This design was run with modified .lib files in place of the original ASAP7 PDK's. Gate delays, capacitances and power were changed (see the excerpt below), so these are not the results of the original ASAP7. The PDK's .lef, .gds and wire RC files are unchanged.

## src/rtl/softmax_max_sub.sv

```systemverilog
// Softmax pre-stage: buffers a 1-row or 8-row frame of signed logits, tracks the frame max,
// then emits each row as unsigned per-lane offsets (max - x).
module softmax_max_sub #(
  parameter int unsigned bw  = 8,
  parameter int unsigned col = 8
) (
  input  logic              clk,
  input  logic              reset,
  input  logic              mode,
  input  logic [col*bw-1:0] in,
  input  logic              in_valid,
  output logic              in_ready,
  output logic [col*bw-1:0] out,
  output logic              out_valid,
  input  logic              out_ready,
  output logic [2:0]        out_row,
  output logic              out_last
);

  typedef enum logic [1:0] {StIdle, StLoad, StEmit} state_e;

  state_e            state_q, state_d;
  logic [col*bw-1:0] buf_q [col];
  logic [bw-1:0]     max_q, max_d;
  logic [2:0]        wr_q, wr_d, rd_q, rd_d, rd_nxt, buf_waddr;
  logic              mode_q, mode_d, buf_we;
  logic [bw-1:0]     in_max;
  logic [col*bw-1:0] out_q, out_d;
  logic              out_valid_q, out_valid_d, out_last_q, out_last_d;
  logic [2:0]        out_row_q, out_row_d;

  function automatic logic [bw-1:0] row_max(input logic [col*bw-1:0] row);
    logic [bw-1:0] m;
    m = row[bw-1:0];
    for (int i = 1; i < col; i++) begin
      if ($signed(row[i*bw +: bw]) > $signed(m)) m = row[i*bw +: bw];
    end
    return m;
  endfunction

  // max >= x always, so the low bw bits of the bw+1-bit difference equal the plain bw-bit result.
  function automatic logic [col*bw-1:0] offsets(input logic [bw-1:0] m,
                                                input logic [col*bw-1:0] row);
    logic [col*bw-1:0] r;
    for (int i = 0; i < col; i++) r[i*bw +: bw] = m - row[i*bw +: bw];
    return r;
  endfunction

  function automatic logic [2:0] last_row(input logic m);
    return m ? 3'(col - 1) : 3'd0;
  endfunction

  assign in_max = row_max(in);
  assign rd_nxt = rd_q + 3'd1;

  always_comb begin
    state_d     = state_q;
    wr_d        = wr_q;
    rd_d        = rd_q;
    max_d       = max_q;
    mode_d      = mode_q;
    buf_we      = 1'b0;
    buf_waddr   = wr_q;
    out_d       = out_q;
    out_valid_d = out_valid_q;
    out_row_d   = out_row_q;
    out_last_d  = out_last_q;
    in_ready    = (state_q != StEmit);
    unique case (state_q)
      StIdle: begin
        if (in_valid) begin
          buf_we    = 1'b1;
          buf_waddr = 3'd0;
          max_d     = in_max;
          mode_d    = mode;
          wr_d      = 3'd1;
          if (!mode) begin
            state_d     = StEmit;
            rd_d        = 3'd0;
            out_valid_d = 1'b1;
            out_d       = offsets(in_max, in);
            out_row_d   = 3'd0;
            out_last_d  = 1'b1;
          end else begin
            state_d = StLoad;
          end
        end
      end
      StLoad: begin
        if (in_valid) begin
          buf_we = 1'b1;
          max_d  = ($signed(in_max) > $signed(max_q)) ? in_max : max_q;
          wr_d   = wr_q + 3'd1;
          if (wr_q == 3'(col - 1)) begin
            // Row 0 is already buffered; prime the output register with it.
            state_d     = StEmit;
            rd_d        = 3'd0;
            out_valid_d = 1'b1;
            out_d       = offsets(max_d, buf_q[0]);
            out_row_d   = 3'd0;
            out_last_d  = (last_row(mode_q) == 3'd0);
          end
        end
      end
      StEmit: begin
        if (out_ready) begin
          if (out_last_q) begin
            state_d     = StIdle;
            wr_d        = 3'd0;
            rd_d        = 3'd0;
            out_valid_d = 1'b0;
            out_last_d  = 1'b0;
            out_row_d   = 3'd0;
          end else begin
            rd_d       = rd_nxt;
            out_d      = offsets(max_q, buf_q[rd_nxt]);
            out_row_d  = rd_nxt;
            out_last_d = (rd_nxt == last_row(mode_q));
          end
        end
      end
      default: state_d = StIdle;
    endcase
  end

  always_ff @(posedge clk or posedge reset) begin
    if (reset) begin
      state_q     <= StIdle;
      max_q       <= '0;
      wr_q        <= '0;
      rd_q        <= '0;
      mode_q      <= 1'b0;
      out_q       <= '0;
      out_valid_q <= 1'b0;
      out_row_q   <= '0;
      out_last_q  <= 1'b0;
      for (int i = 0; i < col; i++) buf_q[i] <= '0;
    end else begin
      state_q     <= state_d;
      max_q       <= max_d;
      wr_q        <= wr_d;
      rd_q        <= rd_d;
      mode_q      <= mode_d;
      out_q       <= out_d;
      out_valid_q <= out_valid_d;
      out_row_q   <= out_row_d;
      out_last_q  <= out_last_d;
      if (buf_we) buf_q[buf_waddr] <= in;
    end
  end

  assign out       = out_q;
  assign out_valid = out_valid_q;
  assign out_row   = out_row_q;
  assign out_last  = out_last_q;

endmodule
```

## config.mk

```make
export PLATFORM = asap7
export DESIGN_NAME = softmax_max_sub
export DESIGN_NICKNAME = d
export VERILOG_FILES = /design/src/rtl/softmax_max_sub.sv
export SDC_FILE = /design/constraint.sdc
export NUM_CORES = 2
export LEC_CHECK = 0
export BC_NLDM_LIB_FILES = /design/modified/asap7sc7p5t_AO_RVT_FF_nldm_211120.lib /design/modified/asap7sc7p5t_INVBUF_RVT_FF_nldm_220122.lib /design/modified/asap7sc7p5t_OA_RVT_FF_nldm_211120.lib /design/modified/asap7sc7p5t_SIMPLE_RVT_FF_nldm_211120.lib /design/modified/asap7sc7p5t_SEQ_RVT_FF_nldm_220123.lib
export BUFFER_PORTS_ARGS = -buffer_cell BUFx2_ASAP7_75t_R
export CAP_MARGIN = 20
export CORE_ASPECT_RATIO = 0.9
export CORE_MARGIN = 1.5
export CORE_UTILIZATION = 40
export CORNER = BC
export CTS_CLUSTER_DIAMETER = 50
export DETAILED_ROUTE_END_ITERATION = 10
export GPL_TIMING_DRIVEN = 0
export HOLD_SLACK_MARGIN = 10.0
export PLACE_DENSITY = 0.69
export SLEW_MARGIN = 20
export SYNTH_ARGS = -nofsm -noshare
export SYNTH_HDL_FRONTEND = slang
export SYNTH_SLANG_ARGS = --single-unit
export TNS_END_PERCENT = 30
```

## constraint.sdc

```tcl
# times in ps, capacitances in fF
create_clock -name clk -period 1192 [get_ports clk]
set_clock_uncertainty 20 [all_clocks]
set_input_delay 238.4 -clock clk [delete_from_list [all_inputs] [get_ports clk]]
set_output_delay 238.4 -clock clk [all_outputs]
set_load 5 [all_outputs]
```

## asap7_excerpts/config.mk

```make
# Some lines of asap7/config.mk
# A value set with ?= is a default, which the design's own settings replace.
export DONT_USE_CELLS          = *x1p*_ASAP7* *xp*_ASAP7*
export DONT_USE_CELLS          += SDF* ICG*
export IO_PLACER_H             ?= M4
export IO_PLACER_V             ?= M5
export MIN_ROUTING_LAYER       ?= M2
export MIN_CLK_ROUTING_LAYER   ?= M4
export MAX_ROUTING_LAYER       ?= M7
```

## asap7_excerpts/tech.lef

```lef
# Some lines of asap7/lef/asap7_tech_1x_201209.lef
LAYER M2
  TYPE ROUTING ;
  DIRECTION HORIZONTAL ;
  WIDTH 0.018 ;
  PITCH 0.045 0.036 ;
END M2
LAYER M3
  TYPE ROUTING ;
  DIRECTION VERTICAL ;
  PITCH 0.036 ;
  WIDTH 0.018 ;
END M3
LAYER M4
  TYPE ROUTING ;
  DIRECTION HORIZONTAL ;
  PITCH 0.048 ;
  WIDTH 0.024 ;
END M4
LAYER M5
  TYPE ROUTING ;
  DIRECTION VERTICAL ;
  PITCH 0.048 ;
  WIDTH 0.024 ;
END M5
LAYER M6
  TYPE ROUTING ;
  DIRECTION HORIZONTAL ;
  PITCH 0.064 ;
  WIDTH 0.032 ;
END M6
LAYER M7
  TYPE ROUTING ;
  DIRECTION VERTICAL ;
  PITCH 0.064 ;
  WIDTH 0.032 ;
  TYPE ROUTING ;
  DIRECTION VERTICAL ;
END M7
# Some lines of asap7/lef/asap7sc7p5t_28_R_1x_220121a.lef
SITE asap7sc7p5t
  CLASS CORE ;
  SIZE 0.054 BY 0.270 ;
END asap7sc7p5t
```

## asap7_excerpts/setRC.tcl

```tcl
# Some lines of asap7/setRC.tcl
# Resistance in kohm and capacitance in fF, per um of wire. Final timing uses extracted values instead.
set_layer_rc -layer M2 -resistance 4.62311E-02 -capacitance 1.84542E-01
set_layer_rc -layer M3 -resistance 3.63251E-02 -capacitance 1.53955E-01
set_layer_rc -layer M4 -resistance 2.03083E-02 -capacitance 1.89434E-01
set_layer_rc -layer M5 -resistance 1.93005E-02 -capacitance 1.71593E-01
set_layer_rc -layer M6 -resistance 1.18619E-02 -capacitance 1.76146E-01
set_layer_rc -layer M7 -resistance 1.25311E-02 -capacitance 1.47030E-01
set_wire_rc -signal -resistance 3.23151E-02 -capacitance 1.73323E-01
set_wire_rc -clock -resistance 5.13971E-02 -capacitance 1.44549E-01
```

## asap7_excerpts/modified/cells.lib

```liberty
/* Modified .lib (not the original ASAP7 values) */
/* An excerpt, not the whole library; the values are the modified ones that the flow read. Cells:
   for some kinds of gate, the type with the most total area after synthesis. It also covers part of
   the worst setup path after synthesis. Some of that path's arcs have their delay table, with only
   the index points near the path's slews and loads. Where several tables fit an arc's edges, the
   slowest sets its delay; tables that set no delay on this path are left out. Further tables are
   examples, with their first few index points only. Units and nominal conditions, the same in each
   file, are given once. Everything else is left out. */
/* /design/modified/asap7sc7p5t_AO_RVT_FF_nldm_211120.lib (modified) */
library (asap7sc7p5t_AO_RVT_FF_nldm_211120) {
  delay_model : table_lookup;
  capacitive_load_unit (1,ff);
  leakage_power_unit : "1pW";
  time_unit : "1ps";
  voltage_unit : "1V";
  nom_voltage : 0.77;
  lu_table_template (delay_template_7x7_x1) {
    variable_1 : input_net_transition;
    variable_2 : total_output_net_capacitance;
  }
  cell (AO21x1_ASAP7_75t_R) {
    area : 0.08748;
    leakage_power () {
      value : 121.382;
    }
    pin (Y) {
      direction : output;
      function : "(A1 * A2) + (B)";
      max_capacitance : 46.08;
    }
    pin (A1) {
      direction : input;
      capacitance : 0.620008;
    }
    pin (A2) {
      direction : input;
      capacitance : 0.634173;
    }
    pin (B) {
      direction : input;
      capacitance : 0.634463;
    }
  }
  cell (AOI211x1_ASAP7_75t_R) {
    area : 0.17496;
    pin (Y) {
      direction : output;
      function : "(!A1 * !B * !C) + (!A2 * !B * !C)";
      max_capacitance : 46.08;
      timing () {
        related_pin : "C";
        timing_sense : negative_unate;
        timing_type : combinational;
        when : "(!A1 * A2 * !B)";
        cell_rise (delay_template_7x7_x1) {
          index_1 ("10, 20, 40");
          index_2 ("1.44, 2.88");
          values ( \
            "8.06035, 11.5667", \
            "9.87985, 13.3811", \
            "12.4609, 16.8495" \
          );
        }
      }
    }
    pin (A1) {
      direction : input;
      capacitance : 0.91577;
    }
    pin (A2) {
      direction : input;
      capacitance : 0.997;
    }
    pin (B) {
      direction : input;
      capacitance : 0.975073;
    }
    pin (C) {
      direction : input;
      capacitance : 1.05968;
    }
  }
}
/* /design/modified/asap7sc7p5t_INVBUF_RVT_FF_nldm_220122.lib (modified) */
library (asap7sc7p5t_INVBUF_RVT_FF_nldm_211120) {
  lu_table_template (delay_template_7x7_x1) {
    variable_1 : input_net_transition;
    variable_2 : total_output_net_capacitance;
  }
  cell (BUFx2_ASAP7_75t_R) {
    area : 0.0729;
    leakage_power () {
      value : 125.249;
    }
    pin (Y) {
      direction : output;
      function : "A";
      max_capacitance : 92.16;
    }
    pin (A) {
      direction : input;
      capacitance : 0.432782;
    }
  }
  cell (BUFx3_ASAP7_75t_R) {
    area : 0.08748;
    pin (Y) {
      direction : output;
      function : "A";
      max_capacitance : 92.16;
      timing () {
        related_pin : "A";
        timing_sense : positive_unate;
        timing_type : combinational;
        cell_rise (delay_template_7x7_x1) {
          index_1 ("5, 10, 20");
          index_2 ("5.76, 11.52");
          values ( \
            "16.1685, 21.4832", \
            "17.6644, 22.9715", \
            "20.3944, 25.6585" \
          );
        }
      }
    }
    pin (A) {
      direction : input;
      capacitance : 0.520135;
    }
  }
  cell (INVx1_ASAP7_75t_R) {
    area : 0.04374;
    leakage_power () {
      value : 45.6627;
    }
    pin (Y) {
      direction : output;
      function : "!A";
      max_capacitance : 46.08;
      timing () {
        related_pin : "A";
        timing_sense : negative_unate;
        timing_type : combinational;
        cell_fall (delay_template_7x7_x1) {
          index_1 ("10, 20, 40");
          index_2 ("1.44, 2.88, 5.76");
          values ( \
            "5.15886, 7.39031, 11.6835", \
            "6.60413, 9.33329, 13.812", \
            "8.46086, 12.1513, 17.7124" \
          );
        }
      }
    }
    pin (A) {
      direction : input;
      capacitance : 0.55381;
    }
  }
}
/* /design/modified/asap7sc7p5t_OA_RVT_FF_nldm_211120.lib (modified) */
library (asap7sc7p5t_OA_RVT_FF_nldm_211120) {
  lu_table_template (delay_template_7x7_x1) {
    variable_1 : input_net_transition;
    variable_2 : total_output_net_capacitance;
  }
  power_lut_template (power_template_7x7_x1) {
    variable_1 : input_transition_time;
    variable_2 : total_output_net_capacitance;
  }
  cell (OA21x2_ASAP7_75t_R) {
    area : 0.10206;
    leakage_power () {
      value : 145.623;
    }
    pin (Y) {
      direction : output;
      function : "(A1 * B) + (A2 * B)";
      max_capacitance : 92.16;
      internal_power () {
        related_pin : "B";
        when : "(!A1 * A2)";
        rise_power (power_template_7x7_x1) {
          index_1 ("5, 10");
          index_2 ("1.44, 2.88");
          values ( \
            "0.24321, 0.254465", \
            "0.236601, 0.24711" \
          );
        }
      }
    }
    pin (A1) {
      direction : input;
      capacitance : 0.593623;
    }
    pin (A2) {
      direction : input;
      capacitance : 0.62255;
    }
    pin (B) {
      direction : input;
      capacitance : 0.610868;
    }
  }
  cell (OAI21x1_ASAP7_75t_R) {
    area : 0.11664;
    pin (Y) {
      direction : output;
      function : "(!A1 * !A2) + (!B)";
      max_capacitance : 46.08;
      timing () {
        related_pin : "A2";
        timing_sense : negative_unate;
        timing_type : combinational;
        cell_rise (delay_template_7x7_x1) {
          index_1 ("10, 20");
          index_2 ("1.44, 2.88, 5.76");
          values ( \
            "10.3805, 13.9793, 21.1014", \
            "12.4139, 16.3045, 23.4617" \
          );
        }
      }
    }
    pin (A1) {
      direction : input;
      capacitance : 1.18964;
    }
    pin (A2) {
      direction : input;
      capacitance : 1.03576;
    }
    pin (B) {
      direction : input;
      capacitance : 1.32373;
    }
  }
}
/* /design/modified/asap7sc7p5t_SIMPLE_RVT_FF_nldm_211120.lib (modified) */
library (asap7sc7p5t_SIMPLE_RVT_FF_nldm_250407) {
  lu_table_template (delay_template_7x7) {
    variable_1 : input_net_transition;
    variable_2 : total_output_net_capacitance;
  }
  power_lut_template (power_template_7x7) {
    variable_1 : input_transition_time;
    variable_2 : total_output_net_capacitance;
  }
  cell (AND2x2_ASAP7_75t_R) {
    area : 0.08748;
    cell_leakage_power : 155.362;
    leakage_power () {
      value : 155.362;
    }
    pin (Y) {
      direction : output;
      function : "(A * B)";
      max_capacitance : 92.16;
    }
    pin (A) {
      direction : input;
      capacitance : 0.593803;
    }
    pin (B) {
      direction : input;
      capacitance : 0.605862;
    }
  }
  cell (AND3x1_ASAP7_75t_R) {
    area : 0.08748;
    pin (Y) {
      direction : output;
      function : "(A * B * C)";
      max_capacitance : 46.08;
      timing () {
        related_pin : "C";
        timing_sense : positive_unate;
        timing_type : combinational;
        cell_fall (delay_template_7x7) {
          index_1 ("10, 20, 40");
          index_2 ("0.72, 1.44, 2.88");
          values ( \
            "14.2819, 16.4085, 20.265", \
            "17.4123, 19.5741, 23.4649", \
            "21.8099, 24.05, 28.0057" \
          );
        }
      }
    }
    pin (A) {
      direction : input;
      capacitance : 0.685988;
    }
    pin (B) {
      direction : input;
      capacitance : 0.643069;
    }
    pin (C) {
      direction : input;
      capacitance : 0.677688;
    }
  }
  cell (FAx1_ASAP7_75t_R) {
    area : 0.20412;
    cell_leakage_power : 289.406;
    leakage_power () {
      value : 289.406;
    }
    pin (CON) {
      direction : output;
      function : "(!A * !B) + (!A * !CI) + (!B * !CI)";
      max_capacitance : 46.08;
      timing () {
        related_pin : "B";
        timing_sense : negative_unate;
        timing_type : combinational;
        when : "(!A * CI)";
        cell_rise (delay_template_7x7) {
          index_1 ("5, 10, 20");
          index_2 ("1.44, 2.88");
          values ( \
            "12.2318, 17.0932", \
            "13.1347, 18.0331", \
            "15.0519, 19.9854" \
          );
        }
      }
    }
    pin (SN) {
      direction : output;
      function : "(A * B * !CI) + (A * !B * CI) + (!A * B * CI) + (!A * !B * !CI)";
      max_capacitance : 46.08;
    }
    pin (A) {
      direction : input;
      capacitance : 1.65506;
    }
    pin (B) {
      direction : input;
      capacitance : 1.816;
    }
    pin (CI) {
      direction : input;
      capacitance : 1.33754;
    }
  }
  cell (NAND2x1_ASAP7_75t_R) {
    area : 0.08748;
    cell_leakage_power : 90.5483;
    leakage_power () {
      value : 90.5483;
    }
    pin (Y) {
      direction : output;
      function : "(!A) + (!B)";
      max_capacitance : 46.08;
      timing () {
        related_pin : "A";
        timing_sense : negative_unate;
        timing_type : combinational;
        cell_rise (delay_template_7x7) {
          index_1 ("5, 10");
          index_2 ("0.72, 1.44");
          values ( \
            "4.57541, 5.75675", \
            "5.54245, 6.73084" \
          );
        }
      }
      internal_power () {
        related_pin : "B";
        rise_power (power_template_7x7) {
          index_1 ("5, 10");
          index_2 ("0.72, 1.44, 2.88");
          values ( \
            "0.181294, 0.198213, 0.213694", \
            "0.165351, 0.18003, 0.197104" \
          );
        }
      }
    }
    pin (A) {
      direction : input;
      capacitance : 0.755286;
    }
    pin (B) {
      direction : input;
      capacitance : 0.756385;
    }
  }
  cell (NOR2x1_ASAP7_75t_R) {
    area : 0.08748;
    cell_leakage_power : 94.4982;
    leakage_power () {
      value : 94.4982;
    }
    pin (Y) {
      direction : output;
      function : "(!A * !B)";
      max_capacitance : 46.08;
    }
    pin (A) {
      direction : input;
      capacitance : 1.13302;
    }
    pin (B) {
      direction : input;
      capacitance : 1.14836;
    }
  }
  cell (NOR3x1_ASAP7_75t_R) {
    area : 0.16038;
    pin (Y) {
      direction : output;
      function : "(!A * !B * !C)";
      max_capacitance : 46.08;
      timing () {
        related_pin : "C";
        timing_sense : negative_unate;
        timing_type : combinational;
        cell_fall (delay_template_7x7) {
          index_1 ("10, 20, 40");
          index_2 ("1.44, 2.88");
          values ( \
            "10.9137, 13.9652", \
            "13.5465, 16.6425", \
            "17.671, 21.4976" \
          );
        }
      }
    }
    pin (A) {
      direction : input;
      capacitance : 1.49264;
    }
    pin (B) {
      direction : input;
      capacitance : 1.45235;
    }
    pin (C) {
      direction : input;
      capacitance : 1.41149;
    }
  }
  cell (OR3x1_ASAP7_75t_R) {
    area : 0.08748;
    cell_leakage_power : 167.455;
    leakage_power () {
      value : 167.455;
    }
    pin (Y) {
      direction : output;
      function : "(A) + (B) + (C)";
      max_capacitance : 46.08;
    }
    pin (A) {
      direction : input;
      capacitance : 0.607936;
    }
    pin (B) {
      direction : input;
      capacitance : 0.570264;
    }
    pin (C) {
      direction : input;
      capacitance : 0.601029;
    }
  }
  cell (OR4x1_ASAP7_75t_R) {
    area : 0.10206;
    pin (Y) {
      direction : output;
      function : "(A) + (B) + (C) + (D)";
      max_capacitance : 46.08;
      timing () {
        related_pin : "B";
        timing_sense : positive_unate;
        timing_type : combinational;
        cell_fall (delay_template_7x7) {
          index_1 ("20, 40, 80");
          index_2 ("2.88, 5.76");
          values ( \
            "24.0784, 29.628", \
            "26.9013, 32.526", \
            "31.2826, 37.0214" \
          );
        }
      }
    }
    pin (A) {
      direction : input;
      capacitance : 0.610945;
    }
    pin (B) {
      direction : input;
      capacitance : 0.57069;
    }
    pin (C) {
      direction : input;
      capacitance : 0.569471;
    }
    pin (D) {
      direction : input;
      capacitance : 0.586312;
    }
  }
  cell (TIEHIx1_ASAP7_75t_R) {
    area : 0.04374;
    cell_leakage_power : 1.32321;
    leakage_power () {
      value : 1.32321;
    }
    pin (H) {
      direction : output;
      function : "1";
    }
  }
  cell (XNOR2x2_ASAP7_75t_R) {
    area : 0.16038;
    cell_leakage_power : 331.885;
    leakage_power () {
      value : 331.885;
    }
    pin (Y) {
      direction : output;
      function : "(A * B) + (!A * !B)";
      max_capacitance : 92.16;
      timing () {
        related_pin : "B";
        timing_sense : non_unate;
        timing_type : combinational;
        cell_rise (delay_template_7x7) {
          index_1 ("5, 10");
          index_2 ("1.44, 2.88");
          values ( \
            "20.8888, 23.2301", \
            "22.4004, 24.7345" \
          );
        }
      }
    }
    pin (A) {
      direction : input;
      capacitance : 1.07142;
    }
    pin (B) {
      direction : input;
      capacitance : 1.0042;
    }
  }
}
/* /design/modified/asap7sc7p5t_SEQ_RVT_FF_nldm_220123.lib (modified) */
library (asap7sc7p5t_SEQ_RVT_FF_nldm_220123) {
  lu_table_template (delay_template_7x7) {
    variable_1 : input_net_transition;
    variable_2 : total_output_net_capacitance;
  }
  power_lut_template (passive_power_template_7x1) {
    variable_1 : input_transition_time;
  }
  cell (DFFASRHQNx1_ASAP7_75t_R) {
    area : 0.37908;
    leakage_power () {
      value : 213.552;
    }
    pin (QN) {
      direction : output;
      function : "IQN";
      max_capacitance : 46.08;
      timing () {
        related_pin : "CLK";
        timing_sense : non_unate;
        timing_type : rising_edge;
        cell_rise (delay_template_7x7) {
          index_1 ("5, 10");
          index_2 ("0.72, 1.44");
          values ( \
            "31.7718, 34.8092", \
            "33.0747, 36.1209" \
          );
        }
      }
    }
    pin (CLK) {
      direction : input;
      capacitance : 0.457868;
      internal_power () {
        when : "(!D * !RESETN * !SETN * !QN)";
        rise_power (passive_power_template_7x1) {
          index_1 ("5, 10");
          values ( \
            "0.32781, 0.323067" \
          );
        }
      }
    }
    pin (D) {
      direction : input;
      capacitance : 0.56732;
    }
    pin (RESETN) {
      direction : input;
      capacitance : 0.730647;
    }
    pin (SETN) {
      direction : input;
      capacitance : 1.05966;
    }
    ff (IQN,IQNN) {
      clear : "!SETN";
      clocked_on : "CLK";
      next_state : "!D";
      preset : "!RESETN";
    }
  }
}
```

(results with the modified .lib)
==> After elaboration in Yosys (flattened, before gate mapping) <==
Cells that the tools add are included.
{ "word_totals": {"register_bits": 595, "latch_bits": 0, "ram_bits": 0, "romBits": 0, "output_inout_bits": 70, "word_cells": 140, "memories": 0} }
{ "op_classes": {"n_addsub": 26, "mul": 0, "div_mod_pow": 0, "n_lt_le_gt_ge": 11, "eq_ne": 12, "n_shift": 0, "muxes": 60, "bitwise": 2, "reduce_logical": 13} }
{ "op_table": {"columns": ["cell", "n"], "rows": [
  ["$mux 64", 9],
  ["$bwmux 512", 1],
  ["$bmux 64 s3", 1],
  ["$demux 64 s3", 1],
  ["$pmux 64 s3", 1],
  ["$sub 8x8->8", 24],
  ["$mux 8", 10],
  ["$gt 8x8->1", 8],
  ["$mux 3", 13],
  ["$pmux 3 s3", 2],
  ["$ne 2x2->1 const B", 8],
  ["$pmux 8 s2", 1],
  ["$reduce_and 7->1", 2],
  ["$mux 1", 12],
  ["$mux 2", 6],
  ["$reduce_and 5->1", 2],
  ["$ge 4x4->1 const B", 2],
  ["$not 3->4", 2],
  ["$add 3x1->3 const B", 2],
  ["$pmux 1 s3", 2],
  ["$pmux 2 s3", 1],
  ["$reduce_and 6->1", 1],
  ["$lt 4x1->1 const B", 1],
  ["$eq 3x3->1", 1],
  ["other kinds (11)", 11]
]} }

==> Longest topological paths before layout <==
{ "depth": {"ltp_word": 20, "mapped_depth": 57, "mapped_depth_nobuf": 47} }

==> Worst setup path before layout <==
No wires, ideal clock.
{ "synth_path": {"path_kind": "input port to flip-flop", "from": "input in[3]", "to": "register out_q[58] (netlist: out[58])", "arrival_ps": 1210.9, "required_ps": 1159.4, "setup_slack_ps": -51.5, "stages": 53, "cell_sequence": "BUFx3 > XOR2x2 > AO221x1 > INVx1 > AND3x1 > OR4x1 > AND3x1 > AOI211x1 > AND5x2 > AOI211x1 > BUFx4f > AND2x2 > OA21x2 > OA33x2 > AO211x2 > BUFx3 > AND2x2 > AO21x1 > [... 17 more ...] > OR5x1 > OA211x2 > BUFx2 > AND3x1 > OR3x1 > NAND3x1 > NOR3x1 > OAI21x1 > BUFx2 > AO21x1 > AND2x2 > BUFx2 > NOR2x1 > FAx1 > XNOR2x2 > XNOR2x2 > AO21x1 > OA21x2"} }
{ "synth_via": {"elab_chain_len": 20, "elab_cells_between_ends": 23, "cone_classes": "add/sub (2); order compare (8); mux (13)"} }
{ "synth_rtl": {"columns": ["element", "line", "text"], "rows": [
  ["start, declared", "10", "input logic [col*bw-1:0] in,"],
  ["$gt 8x8->1", "36", "if ($signed(row[i*bw +: bw]) > $signed(m)) m = row[i*bw +: bw];"],
  ["$mux 8 (*)", "36", null],
  ["$gt 8x8->1", "36", null],
  ["$mux 8 (*)", "36", null],
  ["$gt 8x8->1", "36", null],
  ["$mux 8 (*)", "36", null],
  ["$gt 8x8->1", "36", null],
  ["$mux 8 (*)", "36", null],
  ["[... 4 more ...]", null, null],
  ["$gt 8x8->1", "36", null],
  ["$mux 8 (*)", "36", null],
  ["$gt 8x8->1", "92", "max_d = ($signed(in_max) > $signed(max_q)) ? in_max : max_q;"],
  ["$mux 8", "92", null],
  ["$sub 8x8->8", "45", "for (int i = 0; i < col; i++) r[i*bw +: bw] = m - row[i*bw +: bw];"],
  ["$mux 64", "94", "if (wr_q == 3'(col - 1)) begin"],
  ["$mux 64", "90", "if (in_valid) begin"],
  ["$pmux 64 s3 (*)", "69", "unique case (state_q)"],
  ["end signal, assigned", "144", "out_q <= out_d;"],
  ["end, declared", "28", "logic [col*bw-1:0] out_q, out_d;"]
]} }
Every way passes the cells marked *; elsewhere a longest branch is shown, timed or not. The select of a mux whose other input is x is not followed.
A chain may end at the register's enable or synchronous reset.

==> Final worst setup path <==
{ "layout_path": {"from": "input in[6]", "to": "register out_q[13] (netlist: out[13])"} }
The elaborated chain is that of the path after synthesis.

==> The excerpt's cells in the synthesized netlist <==
{ "synth_cell_usage": {"columns": ["cell_type", "n", "total_area_um2"], "rows": [
  ["DFFASRHQNx1", 595, 225.553],
  ["NAND2x1", 824, 72.084],
  ["OA21x2", 661, 67.462],
  ["BUFx2", 374, 27.265],
  ["FAx1", 98, 20.004],
  ["XNOR2x2", 123, 19.727],
  ["INVx1", 442, 19.333],
  ["AO21x1", 210, 18.371],
  ["OR3x1", 148, 12.947],
  ["AND2x2", 98, 8.573],
  ["OAI21x1", 73, 8.515],
  ["AND3x1", 74, 6.474],
  ["AOI211x1", 31, 5.424],
  ["OR4x1", 45, 4.593],
  ["NOR2x1", 43, 3.762],
  ["NOR3x1", 21, 3.368],
  ["BUFx3", 14, 1.225],
  ["TIEHIx1", 1, 0.044],
  ["types not in the excerpt (34)", 747, 95.514],
  ["all cells", 4622, 620.233]
]} }

==> Slew, load and delay along the worst setup path after synthesis <==
No wires, ideal clock.
{ "synth_launch": {"path_kind": "input port to flip-flop", "port_arrival_ps": 238.4} }
{ "synth_path_arcs": {"columns": ["cell_type", "pins", "edge_in_out", "input_slew_ps", "output_load_fF", "arc_delay_ps"], "rows": [
  ["BUFx3", "A -> Y", "rise -> rise", 0.0, 6.15, 15.0],
  ["XOR2x2", "A -> Y", "rise -> rise", 15.4, 0.53, 25.4],
  ["AO221x1", "C -> Y", "rise -> rise", 6.6, 2.33, 11.8],
  ["INVx1", "A -> Y", "rise -> fall", 11.9, 1.57, 5.6],
  ["AND3x1", "B -> Y", "fall -> fall", 6.9, 4.03, 21.4],
  ["OR4x1", "B -> Y", "fall -> fall", 23.7, 3.98, 26.7],
  ["AND3x1", "C -> Y", "fall -> fall", 18.2, 2.00, 20.5],
  ["AOI211x1", "C -> Y", "fall -> rise", 13.4, 2.36, 10.9],
  ["AND5x2", "A -> Y", "rise -> rise", 17.6, 3.20, 30.6],
  ["AOI211x1", "B -> Y", "rise -> fall", 18.9, 1.34, 7.6],
  ["BUFx4f", "A -> Y", "fall -> fall", 14.0, 6.82, 18.6],
  ["AND2x2", "B -> Y", "fall -> fall", 11.9, 2.79, 19.9],
  ["[... 29 more ...]", null, null, null, null, null],
  ["NOR3x1", "C -> Y", "rise -> fall", 12.7, 1.66, 12.1],
  ["OAI21x1", "A2 -> Y", "fall -> rise", 14.9, 3.52, 16.7],
  ["BUFx2", "A -> Y", "rise -> rise", 25.8, 7.36, 26.8],
  ["AO21x1", "A2 -> Y", "rise -> rise", 25.0, 3.14, 15.0],
  ["AND2x2", "B -> Y", "rise -> rise", 13.8, 2.44, 20.4],
  ["BUFx2", "A -> Y", "rise -> rise", 12.5, 10.62, 28.0],
  ["NOR2x1", "B -> Y", "rise -> fall", 34.2, 1.82, 12.7],
  ["FAx1", "B -> CON", "fall -> rise", 14.8, 2.01, 16.0],
  ["XNOR2x2", "B -> Y", "rise -> fall", 25.4, 0.91, 28.3],
  ["XNOR2x2", "B -> Y", "fall -> rise", 7.5, 0.63, 20.3],
  ["AO21x1", "A2 -> Y", "rise -> rise", 7.2, 0.61, 8.0],
  ["OA21x2", "B -> Y", "rise -> rise", 4.7, 0.57, 14.2]
]} }
{ "synth_path_end": {"arrival_ps": 1210.9, "required_ps": 1159.4, "setup_slack_ps": -51.5} }

(results with the modified .lib)
==> impl_results.html <==
<table>
<tr><th>Metric</th><th>Value</th></tr>
<tr><th colspan="2">Timing</th></tr>
<tr><td>Unrepaired setup endpoints after global routing</td><td>true</td></tr>
<tr><td>Final period utilization</td><td>102%</td></tr>
<tr><td>Max Slew Vio Count</td><td>0</td></tr>
<tr><td>Maximum frequency from static timing analysis</td><td>822 MHz</td></tr>
<tr><td>Number of endpoints failing setup at the final stage</td><td>54</td></tr>
<tr><td>Worst setup margin</td><td>-24.2 ps</td></tr>
<tr><td>Final Hold Violating Endpoints</td><td>0</td></tr>
<tr><td>Worst Tran Pin Value</td><td>around 170 ps</td></tr>
<tr><td>Post-layout minimum cycle time</td><td>1216 ps</td></tr>
<tr><td>Worst-case headroom to the max-slew limit</td><td>46.5%</td></tr>
<tr><th colspan="2">Detailed routing</th></tr>
<tr><td>Total iterations of the first detailed-routing run</td><td>5</td></tr>
<tr><td>Number of vias per cell after detailed routing</td><td>8.70</td></tr>
<tr><td>Sum of routed wire length over all layers</td><td>about 22000 um</td></tr>
<tr><td>Average detailed-routed wire length per instance</td><td>3.66 um</td></tr>
<tr><td>Detailed-route via count</td><td>around 51000</td></tr>
<tr><td>Detailed-route DRC error count</td><td>0</td></tr>
<tr><td>Final antenna-violating net count</td><td>0</td></tr>
<tr><td>First DRT Iteration DRCs</td><td>1403</td></tr>
<tr><th colspan="2">Layout</th></tr>
<tr><td>Proportion of layout cells with a drive suffix above 1</td><td>about two fifths</td></tr>
<tr><td>Commonest non-fill, non-tap cell in the layout</td><td>NAND2x1_ASAP7_75t_R</td></tr>
<tr><td>Total area of multi-input combinational cells</td><td>346 um^2</td></tr>
<tr><td>Syn-to-layout area delta</td><td>13.3%</td></tr>
<tr><td>Utilization after layout</td><td>45.8%</td></tr>
<tr><td>Most frequent cells in the layout</td><td>823 x NAND2x1_ASAP7_75t_R, 661 x OA21x2_ASAP7_75t_R, 595 x DFFASRHQNx1_ASAP7_75t_R, 595 x TIEHIx1_ASAP7_75t_R, 471 x BUFx2_ASAP7_75t_R</td></tr>
<tr><td>Number of antenna cells inserted</td><td>0</td></tr>
<tr><td>Number of fill cells</td><td>between 7000 and 8000</td></tr>
<tr><td>Storage cell area</td><td>226 um^2</td></tr>
<tr><td>Final net count</td><td>5675</td></tr>
<tr><th colspan="2">Clock network</th></tr>
<tr><td>Clock latency on the worst-skew pair</td><td>76 ps</td></tr>
<tr><td>Clk pin slew, worst setup/hold paths</td><td>12 ps</td></tr>
<tr><td>Worst-case clock buffer depth</td><td>3</td></tr>
<tr><td>Level count of the clock H-tree</td><td>2</td></tr>
<tr><td>Root buffer cell</td><td>BUFx8_ASAP7_75t_R</td></tr>
<tr><td>Sink count of the clock tree</td><td>595</td></tr>
<tr><td>Inserted Clock Buffers</td><td>39</td></tr>
<tr><td>Clock tree from TritonCTS</td><td>built</td></tr>
<tr><th colspan="2">Critical path</th></tr>
<tr><td>CP most frequent cell</td><td>BUFx6f_ASAP7_75t_R</td></tr>
<tr><td>Type of origin of the critical path</td><td>input port</td></tr>
<tr><td>Critical path fanouts, max</td><td>8</td></tr>
<tr><td>Crit path capture type</td><td>flip-flop</td></tr>
<tr><td>Start-to-end type of the worst setup path</td><td>input port to flip-flop</td></tr>
<tr><td>Worst path max stage delay</td><td>between 30 and 40 ps</td></tr>
<tr><td>Worst endpoint required time</td><td>around 1200 ps</td></tr>
<tr><td>Worst path arrival time</td><td>1253 ps</td></tr>
<tr><td>Cell at the slowest stage of the critical path</td><td>AND4x2_ASAP7_75t_R</td></tr>
<tr><th colspan="2">Floorplan</th></tr>
<tr><td>Die width</td><td>44.5 um</td></tr>
<tr><td>Cell Rows</td><td>137</td></tr>
<tr><td>Initial standard-cell utilization of the core</td><td>40.4%</td></tr>
<tr><td># IOs</td><td>139</td></tr>
<tr><td>DIE AREA</td><td>1800 um^2</td></tr>
<tr><td>Area of the placeable core</td><td>roughly 1500 um^2</td></tr>
<tr><td>Vert. Die Dim</td><td>40.4 um</td></tr>
<tr><th colspan="2">Synthesis</th></tr>
<tr><td>Post-synth cell types</td><td>52</td></tr>
<tr><td>Area of the mapped netlist</td><td>620 um^2</td></tr>
<tr><td>Count of yosys warnings during synthesis</td><td>1</td></tr>
<tr><td>Post-synth top flop</td><td>DFFASRHQNx1_ASAP7_75t_R</td></tr>
<tr><td>FFs w/ async S/R, synth</td><td>between 90% and 100%</td></tr>
<tr><td>Synthesized netlist cell count</td><td>between 4000 and 5000</td></tr>
<tr><td>Register bit total from synthesis</td><td>595</td></tr>
<tr><td>Sequential share of the synthesized area</td><td>36.4%</td></tr>
<tr><td>Synthesized area per cell</td><td>0.134 um^2</td></tr>
<tr><th colspan="2">Placed design</th></tr>
<tr><td>Detailed placer's ending HPWL</td><td>16600 um</td></tr>
<tr><td>GP Congestion</td><td>around 0.66</td></tr>
<tr><td>Buffers on Ports</td><td>130</td></tr>
<tr><td>Pre-CTS setup slack</td><td>-148 ps</td></tr>
<tr><th colspan="2">Pwr</th></tr>
<tr><td>Maximum VDD drop</td><td>between 2000 and 3000 uV</td></tr>
<tr><td>Power density over the cells</td><td>7720 nW/um^2</td></tr>
<tr><td>Leakage dissipation</td><td>between 600 and 700 nW</td></tr>
<tr><th colspan="2">GRT</th></tr>
<tr><td>Overall fraction of global-route tracks in use</td><td>13.8%</td></tr>
<tr><td>Pin count of the biggest net entering global routing</td><td>76</td></tr>
<tr><td>Wire length of the first global-routing pass</td><td>about 30000 um</td></tr>
<tr><td>Via count of the first global-routing pass</td><td>between 40000 and 50000</td></tr>
<tr><td>Remaining global-route overflow</td><td>0</td></tr>
<tr><th colspan="2">Run status</th></tr>
<tr><td>Violations in the final reports</td><td>setup timing</td></tr>
<tr><td>Result of the run</td><td>complete, but fails checks</td></tr>
<tr><th colspan="2">Worst hold path</th></tr>
<tr><td>Hold Path Class</td><td>flip-flop to flip-flop</td></tr>
<tr><th colspan="2">Job</th></tr>
<tr><td>Max Cap Violations</td><td>0</td></tr>
</table>
what timing repair did:
action	CTS	global route
setup endpoints to repair	70	61
gates resized for setup	66	74
setup buffers	54	54
gates cloned	3	4
hold buffers	0	0
pin swaps	42	82
kinds of logic after synthesis:
logic type | count (synthesis) | synth area share [%]
AOI/OAI and AO/OA | 1474 | 27.0
and+or+nand+nor | 1418 | 20.7
buffers and inverters | 850 | 8.12
DFF | 595 | 36.4
xor gates and xnor gates | 143 | 3.71
adders and majority gates | 141 | 4.13
other | 1 | 0.00705
sequential cells by signal, summed over array words and instances (netlist names):
signal,cells
out,64
out_row,3
mode_q,1
state_q,2
buf_q,512
max_q,8
out_valid,1
out_last,1
wr_q,3
layout make-up:
type | instances | share of cell area (%)
Sequential cell | 595 | 32.1
Timing Repair inverter | 1 | 0.0104
Tap cell | 343 | 1.42
Buffer | 402 | 4.79
Inverter | 445 | 2.81
Clock buffer | 55 | 2.13
Clock inverter | 13 | 0.293
Tie cell | 595 | 3.70
Multi-Input combinational cell | 3176 | 49.3
Timing Repair Buffer | 253 | 3.47
per-layer routing:
| metal | GRT usage (%) | wire (um) | part of all wire, % | up-vias |
|---|---|---|---|---|
| M7 | 0.0805 | 14 | 0.065 | - |
| M6 | 0 | 10 | 0.046 | 2 |
| M5 | 3.12 | 791 | 3.7 | 18 |
| M4 | 8.06 | 4460 | 21 | 613 |
| M3 | 26.1 | 9690 | 45 | 5332 |
| M2 | 30.6 | 6580 | 31 | 28600 |
| M1 | - | - | - | 16600 |
power by group:
part           internal, W  switching (W)  total, W
logic              0.00169        0.00181   0.00350
clock network     0.000284       0.000274  0.000558
registers          0.00116       0.000200   0.00136
total              0.00314        0.00228   0.00542
stage by stage:
step	hold WS (ps)	TNS (ps)	power (W)	instances	instance area, um^2
5_1_grt	13.6	-1038	0.00554	5878	703
4_1_cts	11.3	0	0.00530	5822	695
3_3_place_gp	10.4	-24709	0.00473	5689	668
6_report	11.5	-997	0.00542	5878	703
2_1_floorplan	9.35	-911	0.00422	5216	648
3_5_place_dp	11.1	-8996	0.00471	5698	671
final timing paths:
check	from	endpoint	slack, ps	depth (start not counted)
max in group asynchronous	reset	out[36]$_DFFE_PP0P_	734	7
max	in[6]	out[13]$_DFFE_PP0P_	-24	52
min reg2reg	out[61]$_DFFE_PP0P_	out[61]$_DFFE_PP0P_	11	1
min	out[61]$_DFFE_PP0P_	out[61]$_DFFE_PP0P_	11	1
min in group asynchronous	reset	buf_q[172]$_DFFE_PP0P_	154	2
max reg2reg	out_row[1]$_DFFE_PP0P_	out[55]$_DFFE_PP0P_	647	24
Yosys cell counts (8+ instances only):
library cell,n,area share (%)
OA22x2_ASAP7_75t_R,16,0.38
XOR2x2_ASAP7_75t_R,13,0.34
OR2x2_ASAP7_75t_R,94,1.3
XNOR2x2_ASAP7_75t_R,123,3.2
AO22x1_ASAP7_75t_R,24,0.51
AND3x1_ASAP7_75t_R,74,1.0
OR4x1_ASAP7_75t_R,45,0.74
MAJx2_ASAP7_75t_R,43,0.91
FAx1_ASAP7_75t_R,98,3.2
AO221x1_ASAP7_75t_R,77,1.8
AOI221x1_ASAP7_75t_R,15,0.49
AO21x1_ASAP7_75t_R,210,3.0
OA211x2_ASAP7_75t_R,261,4.9
NOR2x1_ASAP7_75t_R,43,0.61
AO32x1_ASAP7_75t_R,14,0.26
AO211x2_ASAP7_75t_R,20,0.75
AO31x2_ASAP7_75t_R,11,0.41
AOI21x1_ASAP7_75t_R,31,0.58
OR3x1_ASAP7_75t_R,148,2.1
BUFx2_ASAP7_75t_R,374,4.4
BUFx3_ASAP7_75t_R,14,0.20
NOR3x1_ASAP7_75t_R,21,0.54
OAI21x1_ASAP7_75t_R,73,1.4
NAND2x1_ASAP7_75t_R,824,12
AND2x2_ASAP7_75t_R,98,1.4
DFFASRHQNx1_ASAP7_75t_R,595,36
AOI211x1_ASAP7_75t_R,31,0.87
INVx1_ASAP7_75t_R,442,3.1
OA21x2_ASAP7_75t_R,661,11
AOI22x1_ASAP7_75t_R,8,0.19
AND4x1_ASAP7_75t_R,46,0.76
BUFx6f_ASAP7_75t_R,13,0.31
critical path: cells and delay by family:
| family | cells | cell delay (ps) |
|---|---|---|
| AO/OA/AOI/OAI | 20 | 341 |
| XOR/XNOR | 1 | 27 |
| AND/OR/NAND/NOR | 21 | 448 |
| buffers and inverters | 10 | 171 |
Power figures use the tool's default switching activity.
